<file path="config.mk">
export PLATFORM = asap7
export DESIGN_NAME = rvv_retire_perf_monitor
export DESIGN_NICKNAME = d
export VERILOG_FILES = /design/src/rtl/rvv_retire_perf_monitor.sv
export SDC_FILE = /design/constraint.sdc
export NUM_CORES = 1
export LEC_CHECK = 0
export BUFFER_PORTS_ARGS = -buffer_cell BUFx2_ASAP7_75t_R
export CORE_MARGIN = 1.2
export CORE_UTILIZATION = 40
export CORNER = BC
export DETAILED_ROUTE_END_ITERATION = 10
export GPL_ROUTABILITY_DRIVEN = 0
export PLACE_DENSITY = 0.59
export SETUP_SLACK_MARGIN = 50.0
export SLEW_MARGIN = 20
export SYNTH_ARGS = -nofsm -noshare
export SYNTH_HDL_FRONTEND = slang
export SYNTH_SLANG_ARGS = --single-unit
</file>
<file path="constraint.sdc">
# times in ps, capacitances in fF
create_clock -name clk -period 895 [get_ports clk]
set_input_delay 179 -clock clk [delete_from_list [all_inputs] [get_ports clk]]
set_output_delay 179 -clock clk [all_outputs]
set_load 2 [all_outputs]
</file>
<file path="src/rtl/rvv_retire_perf_monitor.sv">
`default_nettype none
// +------------------------------------------------------------------------+
// | Module      : rvv_retire_perf_monitor                                  |
// | Description : RVV retire/decode performance counters, retire-width     |
// |               histogram, backpressure run tracking and retire protocol |
// |               checker. Histogram built only with RVV_PERF_MON_HIST_EN. |
// | Revision    : 1.0                                                      |
// +------------------------------------------------------------------------+
module rvv_retire_perf_monitor #(
    parameter int NUM_RT_UOP  = 4,
    parameter int NUM_DE_INST = 2,
    parameter int NUM_DE_UOP  = 6,
    parameter int CNT_W       = 32,
    parameter int RD_AW       = 5
) (
    input  logic                              clk,
    input  logic                              rst_n,
    input  logic                              start,
    input  logic                              stop,
    input  logic                              clear,
    input  logic                              halt_on_err,
    input  logic [NUM_RT_UOP-1:0]             rob2rt_write_valid,
    input  logic [NUM_RT_UOP-1:0]             rt2rob_write_ready,
    input  logic [NUM_DE_INST*NUM_DE_UOP-1:0] uop_valid_de2uq,
    input  logic [RD_AW-1:0]                  rd_addr,
    output logic [CNT_W-1:0]                  rd_data,
    output logic                              running,
    output logic                              err,
    output logic [$clog2(NUM_RT_UOP)-1:0]     err_slot,
    output logic [1:0]                        err_code
);

    localparam int               c_SLOT_W  = $clog2(NUM_RT_UOP);
    localparam int               c_NUM_UV  = NUM_DE_INST * NUM_DE_UOP;
    localparam int               c_UV_PW   = $clog2(c_NUM_UV + 1);
    localparam int               c_RT_PW   = $clog2(NUM_RT_UOP + 1);
    localparam int               c_SUM_W   = CNT_W + c_UV_PW;
    localparam logic [CNT_W-1:0] c_CNT_MAX = {CNT_W{1'b1}};

    localparam logic [1:0] c_S_IDLE = 2'd0;
    localparam logic [1:0] c_S_RUN  = 2'd1;
    localparam logic [1:0] c_S_HALT = 2'd2;

    logic [1:0]            r_state;
    logic [1:0]            w_state_nxt;
    logic [CNT_W-1:0]      r_slot_cnt [NUM_RT_UOP];
    logic [CNT_W-1:0]      r_stall_cnt;
    logic [CNT_W-1:0]      r_max_run;
    logic [CNT_W-1:0]      r_run_len;
    logic [CNT_W-1:0]      r_de_uop_cnt;
    logic [CNT_W-1:0]      r_run_cycles;
    logic [CNT_W-1:0]      r_rd_data;
    logic [NUM_RT_UOP-1:0] r_prev_valid;
    logic [NUM_RT_UOP-1:0] r_prev_fire;
    logic                  r_err;
    logic [c_SLOT_W-1:0]   r_err_slot;
    logic [1:0]            r_err_code;

    logic [NUM_RT_UOP-1:0] w_fire;
    logic [NUM_RT_UOP-1:0] w_drop;
    logic [NUM_RT_UOP-1:0] w_gap;
    logic                  w_stall;
    logic                  w_in_run;
    logic                  w_err_det;
    logic [c_RT_PW-1:0]    w_fire_pop;
    logic [c_UV_PW-1:0]    w_uv_pop;
    logic [c_SUM_W-1:0]    w_de_sum;
    logic [CNT_W-1:0]      w_de_nxt;
    logic [CNT_W-1:0]      w_run_len_nxt;
    logic [CNT_W-1:0]      w_rd_mux;
    logic [c_SLOT_W-1:0]   w_err_slot;

    function automatic logic [CNT_W-1:0] f_sat_inc(input logic [CNT_W-1:0] val, input logic inc);
        if (inc && (val != c_CNT_MAX)) return val + CNT_W'(1);
        return val;
    endfunction

    assign w_in_run = (r_state == c_S_RUN);
    assign w_fire   = rob2rt_write_valid & rt2rob_write_ready;
    assign w_stall  = |(rob2rt_write_valid & ~rt2rob_write_ready);
    assign w_drop   = r_prev_valid & ~r_prev_fire & ~rob2rt_write_valid;

    always_comb begin
        w_gap      = '0;
        w_fire_pop = '0;
        w_uv_pop   = '0;
        w_err_slot = '0;
        for (int i = 1; i < NUM_RT_UOP; i++)
            w_gap[i] = rob2rt_write_valid[i] & ~rob2rt_write_valid[i-1];
        for (int i = 0; i < NUM_RT_UOP; i++)
            w_fire_pop = w_fire_pop + c_RT_PW'(w_fire[i]);
        for (int i = 0; i < c_NUM_UV; i++)
            w_uv_pop = w_uv_pop + c_UV_PW'(uop_valid_de2uq[i]);
        // Scan downward so the lowest offending slot wins.
        for (int i = NUM_RT_UOP - 1; i >= 0; i--)
            if (w_drop[i] | w_gap[i]) w_err_slot = c_SLOT_W'(i);
    end

    assign w_err_det     = w_in_run & (|(w_drop | w_gap));
    assign w_run_len_nxt = w_stall ? f_sat_inc(r_run_len, 1'b1) : '0;
    assign w_de_sum      = {{c_UV_PW{1'b0}}, r_de_uop_cnt} + {{CNT_W{1'b0}}, w_uv_pop};
    assign w_de_nxt      = (w_de_sum > {{c_UV_PW{1'b0}}, c_CNT_MAX}) ? c_CNT_MAX : w_de_sum[CNT_W-1:0];

    always_comb begin
        w_state_nxt = r_state;
        if (clear) begin
            w_state_nxt = c_S_IDLE;
        end else begin
            case (r_state)
                c_S_IDLE: if (start) w_state_nxt = c_S_RUN;
                c_S_RUN: begin
                    if (w_err_det && halt_on_err) w_state_nxt = c_S_HALT;
                    else if (stop)                w_state_nxt = c_S_IDLE;
                end
                c_S_HALT: w_state_nxt = c_S_HALT;
                default:  w_state_nxt = c_S_IDLE;
            endcase
        end
    end

    always_ff @(posedge clk) begin
        if (!rst_n) r_state <= c_S_IDLE;
        else        r_state <= w_state_nxt;
    end

    always_ff @(posedge clk) begin
        if (!rst_n || clear) begin
            for (int i = 0; i < NUM_RT_UOP; i++) r_slot_cnt[i] <= '0;
            r_stall_cnt  <= '0;
            r_max_run    <= '0;
            r_run_len    <= '0;
            r_de_uop_cnt <= '0;
            r_run_cycles <= '0;
            r_prev_valid <= '0;
            r_prev_fire  <= '0;
            r_err        <= 1'b0;
            r_err_slot   <= '0;
            r_err_code   <= 2'b00;
        end else begin
            if (w_in_run) begin
                for (int i = 0; i < NUM_RT_UOP; i++)
                    r_slot_cnt[i] <= f_sat_inc(r_slot_cnt[i], w_fire[i]);
                r_stall_cnt  <= f_sat_inc(r_stall_cnt, w_stall);
                r_run_len    <= w_run_len_nxt;
                if (w_run_len_nxt > r_max_run) r_max_run <= w_run_len_nxt;
                r_de_uop_cnt <= w_de_nxt;
                r_run_cycles <= f_sat_inc(r_run_cycles, 1'b1);
                r_prev_valid <= rob2rt_write_valid;
                r_prev_fire  <= w_fire;
            end else begin
                // Outside RUN the history is blanked so re-entry never flags a stale drop.
                r_prev_valid <= '0;
                r_prev_fire  <= '0;
            end
            if (w_err_det && !r_err) begin
                r_err      <= 1'b1;
                r_err_slot <= w_err_slot;
                r_err_code <= {|w_gap, |w_drop};
            end
        end
    end

`ifdef RVV_PERF_MON_HIST_EN
    logic [CNT_W-1:0] r_hist [NUM_RT_UOP+1];

    always_ff @(posedge clk) begin
        if (!rst_n || clear) begin
            for (int k = 0; k <= NUM_RT_UOP; k++) r_hist[k] <= '0;
        end else if (w_in_run) begin
            for (int k = 0; k <= NUM_RT_UOP; k++)
                r_hist[k] <= f_sat_inc(r_hist[k], w_fire_pop == c_RT_PW'(k));
        end
    end
`endif

    always_comb begin
        w_rd_mux = '0;
        for (int i = 0; i < NUM_RT_UOP; i++)
            if (rd_addr == RD_AW'(i)) w_rd_mux = r_slot_cnt[i];
        if (rd_addr == RD_AW'(NUM_RT_UOP))     w_rd_mux = r_stall_cnt;
        if (rd_addr == RD_AW'(NUM_RT_UOP + 1)) w_rd_mux = r_max_run;
        if (rd_addr == RD_AW'(NUM_RT_UOP + 2)) w_rd_mux = r_de_uop_cnt;
        if (rd_addr == RD_AW'(NUM_RT_UOP + 3)) w_rd_mux = r_run_cycles;
`ifdef RVV_PERF_MON_HIST_EN
        for (int k = 0; k <= NUM_RT_UOP; k++)
            if (rd_addr == RD_AW'(NUM_RT_UOP + 4 + k)) w_rd_mux = r_hist[k];
`endif
    end

    // Read register ignores clear so a same-cycle read returns the pre-clear value.
    always_ff @(posedge clk) begin
        if (!rst_n) r_rd_data <= '0;
        else        r_rd_data <= w_rd_mux;
    end

    assign rd_data  = r_rd_data;
    assign running  = w_in_run;
    assign err      = r_err;
    assign err_slot = r_err_slot;
    assign err_code = r_err_code;

endmodule
`default_nettype wire

</file>
Yosys cells after proc, flatten, opt, wreduce, memory -nomap -nowiden
Memory sizes are Yosys's and may differ from the RTL's.
Cells that the tools add are included.
{"block": "totals", "reg_bits": 207, "latchBits": 0, "ramBits": 128, "rom_bits": 0, "input_bits": 31, "output_inout_bits": 38, "word_cells": 164, "n_memories": 1}
{"block": "classes", "addsub": 19, "mul": 0, "div": 0, "order_cmp": 2, "n_eq_ne": 18, "shifts": 0, "n_mux": 66, "bitwise_logic": 24, "reduce_logical": 22}
{"name": "r_slot_cnt", "depth": 4, "width": 32, "read_ports": 4, "rd_clocked_by_memory_dff": 0, "write_ports": 4, "line_no": "46", "rtl": "logic [CNT_W-1:0] r_slot_cnt [NUM_RT_UOP];"}
{"op": "2-to-1 mux 32 bit", "count": 34}
{"op": "adder 32 x 1 -> 32 bit, second input constant", "count": 7}
{"op": "inequality test 32 bit, second input constant", "count": 7}
{"op": "adder 32 x 4 -> 33 bit", "count": 1}
{"op": "> comparator 33 x 32 -> 1 bit, second input constant", "count": 1}
{"op": "adder 4 x 1 -> 4 bit", "count": 8}
{"op": "> comparator 32 bit", "count": 1}
{"op": "2-to-1 mux 1 bit", "count": 24}
{"op": "== test 5 x 3 -> 1 bit, second input constant", "count": 4}
{"op": "AND 4 bit", "count": 4}
{"op": "2-to-1 mux 2 bit", "count": 7}
{"op": "NOT 4 bit", "count": 3}
{"op": "OR reduction 4 bit", "count": 3}
{"op": "== test 5 x 2 -> 1 bit, second input constant", "count": 2}
{"op": "AND reduction 2 bit", "count": 4}
{"op": "logical AND 1 bit", "count": 7}
{"op": "bitwise OR 1 bit", "count": 7}
{"op": "one-hot mux 2 bit (3 select lines)", "count": 1}
{"op": "== test 5 x 1 -> 1 bit, second input constant", "count": 1}
{"op": "zero test 5 bit", "count": 1}
{"op": "NOT 1 bit", "count": 5}
{"op": "adder 3 x 1 -> 4 bit", "count": 1}
{"op": "AND 1 bit", "count": 4}
{"op": "bitwise OR 4 bit", "count": 1}
{"op": "other kinds (11)", "count": 13}

Depth between registers and ports, before layout
Gate-level depths: netlist of the first run.
{"block": "depth", "word_depth": 14, "mapped_depth": 20, "ltp_nobuf": 20}

Worst setup path after synthesis of the first run
OpenSTA, ideal clock, no wires.
{"block": "synth_timing", "path_type": "input-to-reg", "start": "input port uop_valid_de2uq[7]", "end": "register r_de_uop_cnt[30]", "setup_ps": 15.3, "arrival_ps": 665.8, "required_ps": 879.7, "setup_slack_ps": 213.9, "cell_stages": 20, "n_path_buf": 0, "cell_sequence": "INVx1 > FAx1 > INVx1 > FAx1 > INVx1 > FAx1 > FAx1 > INVx1 > FAx1 > FAx1 > INVx1 > MAJx2 > OA211x2 > OR2x2 > OR4x1 > OR4x1 > OR5x1 > OR2x2 > NAND2x1 > AND3x1"}
{"block": "synth_via", "elab_chain_len": 8}
{"element": "from (decl)", "line_no": "24", "rtl": "input logic [NUM_DE_INST*NUM_DE_UOP-1:0] uop_valid_de2uq,"}
{"element": "adder 4 x 1 -> 4 bit (*) (5 in a row)", "line_no": "93", "rtl": "w_uv_pop = w_uv_pop + c_UV_PW'(uop_valid_de2uq[i]);"}
{"element": "adder 32 x 4 -> 33 bit (*)", "line_no": "101", "rtl": "assign w_de_sum = {{c_UV_PW{1'b0}}, r_de_uop_cnt} + {{CNT_W{1'b0}}, w_uv_pop};"}
{"element": "> comparator 33 x 32 -> 1 bit", "line_no": "102", "rtl": "assign w_de_nxt = (w_de_sum > {{c_UV_PW{1'b0}}, c_CNT_MAX}) ? c_CNT_MAX : w_de_sum[CNT_W-1:0];"}
{"element": "2-to-1 mux 32 bit (*)", "line_no": "102"}
{"element": "to (signal assigned)", "line_no": "146", "rtl": "r_de_uop_cnt <= w_de_nxt;"}
{"element": "to (decl)", "line_no": "50", "rtl": "logic [CNT_W-1:0] r_de_uop_cnt;"}
Every way passes the cells marked *; elsewhere a longest branch is shown, timed or not.
A chain may end at the register's enable or synchronous reset.

Worst setup path after layout of the first run
{"block": "layout_timing", "start": "input port rob2rt_write_valid[2]", "end": "register r_max_run[27]"}
{"block": "layout_via", "elab_chain_len": 5}
{"element": "from (decl)", "line_no": "22", "rtl": "input logic [NUM_RT_UOP-1:0] rob2rt_write_valid,"}
{"element": "AND 4 bit (*)", "line_no": "80", "rtl": "assign w_stall = |(rob2rt_write_valid & ~rt2rob_write_ready);"}
{"element": "OR reduction 4 bit (*)", "line_no": "80"}
{"element": "2-to-1 mux 32 bit (*)", "line_no": "100", "rtl": "assign w_run_len_nxt = w_stall ? f_sat_inc(r_run_len, 1'b1) : '0;"}
{"element": "> comparator 32 bit", "line_no": "145", "rtl": "if (w_run_len_nxt > r_max_run) r_max_run <= w_run_len_nxt;"}
{"element": "AND reduction 2 bit (no line)"}
{"element": "to (signal assigned)", "line_no": "145"}
{"element": "to (decl)", "line_no": "48", "rtl": "logic [CNT_W-1:0] r_max_run;"}
Marked as above.

==> results.md, run 1 <==
* Relative slew margins at between 20% and 30%
* Hold/Removal Path Class: reg -> reg
* CTS HTree Levels at 1
* Hold path start: err_slot[1]
* Share of layout cells above drive strength 1 at about 28%
* Die width at about 29 µm
* Fin crit share at 72.1%
* Synth Flop Type: DFFHQNx1
* Power share of the clock group at approximately 41%
* Critical path required time at approximately 960 ps
* Longest Clk Path Bufs at 3
* Sw Ratio at between 20 and 25%
* Worst Tran Pin Value at around 230 ps
* CTS Hold Buffers Added at 0
* Io pins at 69
* Die area at between 800 and 900 µm²
* Vias after detailed routing at roughly 21k
* Final #Nets at 2165
* Syn_nets at about 2.2k
* Number of library cell types mapped by synthesis at 43
* Core Box Area at 704 µm²
* Crit path capture: r_max_run[27]
* Worst setup SP type: input port
* Ant diodes at 0
* Mean area per synthesized cell at ~0.13 µm²
* Die height at between 20 and 30 µm
* Final wirelength at ~7300 µm
* Unrepaired setup endpoints after global routing: no
* FFs w/ async S/R, synth at 0%
* DRC violations left at 0
* Crit path buffers/inverters at 1
* Reg2reg setup slack at roughly 300 ps
* Delay-heaviest family, CP: simple AND/OR/NAND/NOR gates
* Root Buffer Master: BUFx8
* Fin. Hold Viols at 0
* R2r worst-path depth at 11
* Setup bufs post-CTS at 0
* CTS Buf Count at 20
* Final max-slew violation count at 0
* First-pass GRT wire length at about 11000 µm
* Final Setup Violations at 0
* Crit-path slowest cell: NOR2x2
* Largest net degree at the start of global routing at slightly above 100
* Ys Warns at 1
* Most frequent cells in the layout: 335 x DFFHQNx1, 165 x OR3x1, 145 x OR4x1
* DP HPWL at ~5300 µm
* FF-to-FF End: r_max_run[27]
* Final ANT Viol Nets at 0
* CTS tree: done
* Pwr Density at around 4000 nW/µm²
* Fmax at 1550 MHz
* Max stage delay on crit path at 81 ps
* Clk slew on worst S/H paths at ~13 ps
* Internal power at roughly 880 µW
* Crit Path Max Fanout at between 60 and 70
* Critical-path cell list: BUFx2 -> AOI22x1 -> NAND2x1 -> OA211x2 -> NAND2x1 -> AND5x1 -> AND5x2 -> AND5x2 -> NOR2x2 -> AND4x1 -> OR4x1
* Mapped Area at 285 µm²
* Vias/cell at approximately 9
* Worst Hold Depth at 1
* DP Cell Count at about 2.3k
* Worst skew pair latency at roughly 72 ps
* Post-route setup TNS at 0 ps
* Crit. End Element: flop
* Non-Filler Instances at approximately 2.4k
* Detailed Route Iter0 Violations at 510
* Outcome: complete, no violations
* Drt first pass iters at 4
* Sw Pwr at a little under 300 µW
* R2r startpoint: r_run_len[1]
* Vias in the first global route at 18.2k
* WS Path Type: in -> reg
* Min cycle time layout at between 600 and 700 ps
* Worst path arrival time at 711 ps
* GRT Total Usage at under 10%
* Num rows at just under 100
* #FFs+latches synth at ~340
* IO Port Bufs at between 60 and 70
* Worst path depth at 11
* Max-cap violations at 0
* Crit. Startpoint: rob2rt_write_valid[2]
* Worst clock skew at around 8.4 ps
* Grt total ovfl at 0
* Area growth syn-to-layout at 3.63%
* Combinational share of power at roughly 10%
* Clock sinks at roughly 340
* Most common cell after layout, fill and taps aside: DFFHQNx1
* Leakage at roughly 190 nW
* Synth Instances at between 2k and 2.5k
* Post-synthesis sequential area ratio at between 30% and 40%
* Sequential power share at 48.8%
* VDD IR max at between 3 and 4 mV
* Post-CTS sizing at 0
* WL/cell at about 3 µm
* Initial core utilization at between 40% and 50%
[state kept, by name, indices dropped and copies added, names as in the netlist, 32 cells and up]
signal and cells:
r_max_run 32, r_de_uop_cnt 32, r_run_len 32, r_run_cycles 32, r_stall_cnt 32, rd_data 32
r_slot_cnt 128
[Yosys cell counts (5+ instances only)]
library cell  count  share of area, %
AND2x2          115               3.5
AND3x1          113               3.5
AND4x1           70               2.5
AO21x1           53               1.6
AO221x1          13              0.67
AO22x1           11              0.51
AO32x1            5              0.20
AOI21x1          24              0.98
AOI221x1          5              0.36
BUFx2           136               3.5
BUFx3            13              0.40
BUFx6f            7              0.36
DFFHQNx1        335                34
FAx1              8              0.57
INVx1           141               2.2
MAJx2            12              0.55
NAND2x1         119               3.7
NOR2x1           76               2.3
NOR3x1            5              0.28
OA211x2          93               3.8
OA21x2           71               2.5
OAI21x1          57               2.3
OAI22x1         131               6.7
OR2x2            67               2.1
OR3x1           165               5.1
OR4x1           145               5.2
OR5x1            45               1.8
XNOR2x2          50               2.8
XOR2x2           67               3.8
[stage by stage]
step                util (%)  power (mW)  setup slack, ps  hold WS [ps]  area [µm²]
finish                  41.9        1.17              249          40.3         295
global route            41.9        1.20              231          42.2         295
CTS                     41.9        1.18              248          40.9         295
detailed placement      40.6       0.710              175          40.1         286
global placement        40.6       0.709              179          40.7         286
floorplan                  -       0.707              214          38.6         285
[how the worst min path moves through the flow]
stage / slack [ps] / to
floorplan: 39 / r_slot_cnt[2][11]
global placement: 41 / err_slot[1]
detailed placement: 40 / err_slot[1]
CTS: 41 / err_slot[1]
global route: 42 / err_slot[1]
finish: 40 / err_slot[1]
[power by group through the flow]
| stage | Sequential, mW | Clock [mW] | Combinational (mW) |
|---|---|---|---|
| 2_1_floorplan | 0.591 | 0 | 0.116 |
| 3_3_place_gp | 0.593 | 0 | 0.117 |
| 3_5_place_dp | 0.593 | 0 | 0.118 |
| 4_1_cts | 0.574 | 0.485 | 0.118 |
| 5_1_grt | 0.573 | 0.502 | 0.124 |
| 6_report | 0.574 | 0.483 | 0.119 |
[routing by layer]
metal  track usage [%]  part of all wire, %  wire [µm]  up-vias
M6                   0                    0          0        0
M2                23.9                   40       2930    11900
M4                1.64                  7.8        569      101
M7                   0                    0          0        -
M1                   -                    -          -     7779
M3                21.2                   51       3740     1186
M5                1.02                  1.3         92        2
[final cells by class]
class / count / area [µm²]
Fill cell: 3395 / 409
Multi-Input combinational cell: 1546 / 169
Sequential cell: 335 / 97.7
Clock buffer: 33 / 8.68
Tap cell: 246 / 7.17
Timing Repair Buffer: 82 / 6.59
Inverter: 141 / 6.17
Clock inverter: 1 / 0.117
[kinds of logic after synthesis]
logic type | synth area share [%]
flip-flops | 34.3
XOR/XNOR | 6.71
adder cells (fa/ha/maj) | 1.13
buffers and inverters | 6.53
AND/OR/NAND/NOR | 30.6
AO/OA/AOI/OAI | 20.7
Power figures use the tool's default switching activity.
==> inputs of run 2 (changes only) <==
PLACE_DENSITY = 0.61   (was 0.59)
clock period = 570 ps   (was 895 ps; I/O delays follow)
==> results.md, run 2 (same netlist as run 1, synthesis figures left out) <==
* Outcome: complete, no violations
* Min cycle time layout at ~540 ps
* Longest Clk Path Bufs at 3
* WL/cell at about 3.0 µm
* Delay-heaviest family, CP: adder cells
* Crit Path Max Fanout at 2
* Internal power at 1.42 mW
* Crit-path slowest cell: FAx1
* Root Buffer Master: BUFx8
* Worst skew pair latency at 73 ps
* Worst path arrival time at 595 ps
* Post-route setup TNS at 0 ps
* Fin crit share at ~94%
* Sw Ratio at between 20 and 25%
* Worst clock skew at about 9.4 ps
* Core Box Area at between 700 and 800 µm²
* Fin. Hold Viols at 0
* Worst setup SP type: input port
* Fmax at approximately 1900 MHz
* Max FFs per register at 128
* Drt first pass iters at 4
* Hold/Removal Path Class: reg -> reg
* Finished Core Util at a little over two fifths
* Layout filler cell count at about 3.4k
* Share of layout cells above drive strength 1 at between 20% and 30%
* Die width at roughly 29 µm
* IO Port Bufs at 68
* Num rows at between 90 and 100
* Leakage at ~200 nW
* First-pass GRT wire length at approximately 11000 µm
* DRC violations left at 0
* Grt total ovfl at 0
* Ant diodes at 0
* Crit. End Element: flop
* Max-cap violations at 0
* Clk slew on worst S/H paths at 18 ps
* Detailed Route Iter0 Violations at a little over 500
* Largest net degree at the start of global routing at 110
* Vias/cell at roughly 8.8
* Setup ws final at ~32 ps
* Relative slew margins at 11.7%
* Pwr Density at ~6300 nW/µm²
* CTS tree: done
* Crit-path most repeated cell: FAx1
* Final #Nets at approximately 2.2k
* Combinational share of power at 10.9%
* Power share of the clock group at 41.4%
* Worst Tran Pin Value at 282 ps
* Most common cell after layout, fill and taps aside: DFFHQNx1
* Final wirelength at around 7400 µm
* VDD IR max at approximately 4.7 mV
* Reg2reg setup slack at just over 70 ps
* Unrepaired setup endpoints after global routing: yes
* CTS HTree Levels at 1
* Final Cell Area at 299 µm²
* DP HPWL at about 5400 µm
* Post-place setup slack at -61.8 ps
* Die area at ~850 µm²
* Area growth syn-to-layout at 5.12%
* Initial core utilization at 40.4%
* GRT Total Usage at under 10%
* Critical-path cell list: BUFx6f -> FAx1 -> FAx1 -> INVx1 -> FAx1 -> FAx1 -> INVx1 -> FAx1 -> FAx1 -> INVx1 -> MAJx2 -> OA211x2 -> OR2x2 -> OR4x1 -> OR4x1 -> OR5x1 -> OR2x2 -> NAND2x1 -> AND3x1
* Sw Pwr at ~470 µW
* CTS Buf Count at 20
* Io pins at about 70
* WS Path Type: in -> reg
* Sequential power share at a little under half
* Most frequent cells in the layout: 335 x DFFHQNx1, 165 x OR3x1, 145 x OR4x1
* Critical path required time at between 600 and 700 ps
* Max stage delay on crit path at 50 ps
* Placed Instance Area at about 290 µm²
* Die height at slightly below 30 µm
* Register name with the most flops: r_slot_cnt
* Vias after detailed routing at 21.2k
* Vias in the first global route at 18.5k
* Crit path buffers/inverters at 4
* Final ANT Viol Nets at 0
* Final max-slew violation count at 0
* Final Setup Violations at 0
* Clock sinks at approximately 340
## run 2: repair_timing
item | in CTS | in global routing
pin swaps | 18 | 13
setup buffers | 3 | 1
setup endpoints to repair | 3 | 7
hold buffers | 0 | 0
gates resized for setup | 13 | 8
## run 2: layout make-up
cell class / instances / area, µm² / area share, %
timing repair buffer: 115 / 10.3 / 3.45
clock inverter: 2 / 0.219 / 0.0730
sequential: 335 / 97.7 / 32.6
multi-input combinational: 1546 / 169 / 56.3
inverter: 141 / 6.36 / 2.12
tap: 246 / 7.17 / 2.40
clock buffer: 34 / 8.95 / 2.99
## run 2: through the flow
step / hold WS, ps / std cells / total power [mW]
detailed placement: 40.8 / 2379 / 1.13
global placement: 40.7 / 2379 / 1.13
global route: 42.5 / 2419 / 1.92
floorplan: 38.6 / 2181 / 1.11
CTS: 41.5 / 2418 / 1.89
finish: 41.1 / 2419 / 1.89
## run 2: final timing paths
path                                         start                to  depth (start not counted)
worst max-delay path            uop_valid_de2uq[0]  r_de_uop_cnt[30]                         19
worst min-delay path                   err_slot[1]       err_slot[1]                          1
worst max register to register     r_de_uop_cnt[0]  r_de_uop_cnt[30]                         17
worst min register to register         err_slot[1]       err_slot[1]                          1
## run 2: routing by layer
metal / global-route usage, % / wire, µm / up-vias
M3: 20.9 / 3700 / 1349
M1: - / - / 7846
M4: 1.61 / 646 / 132
M2: 23.7 / 2850 / 11900
M7: 0 / 0 / -
M5: 1.54 / 149 / 2
M6: 0 / 9 / 0
## run 2: power groups by stage
stage,sequential (mW),clock [mW],combinational (mW)
global route,0.899,0.807,0.213
CTS,0.901,0.784,0.204
finish,0.900,0.780,0.205
detailed placement,0.930,0,0.202
floorplan,0.927,0,0.183
global placement,0.930,0,0.200
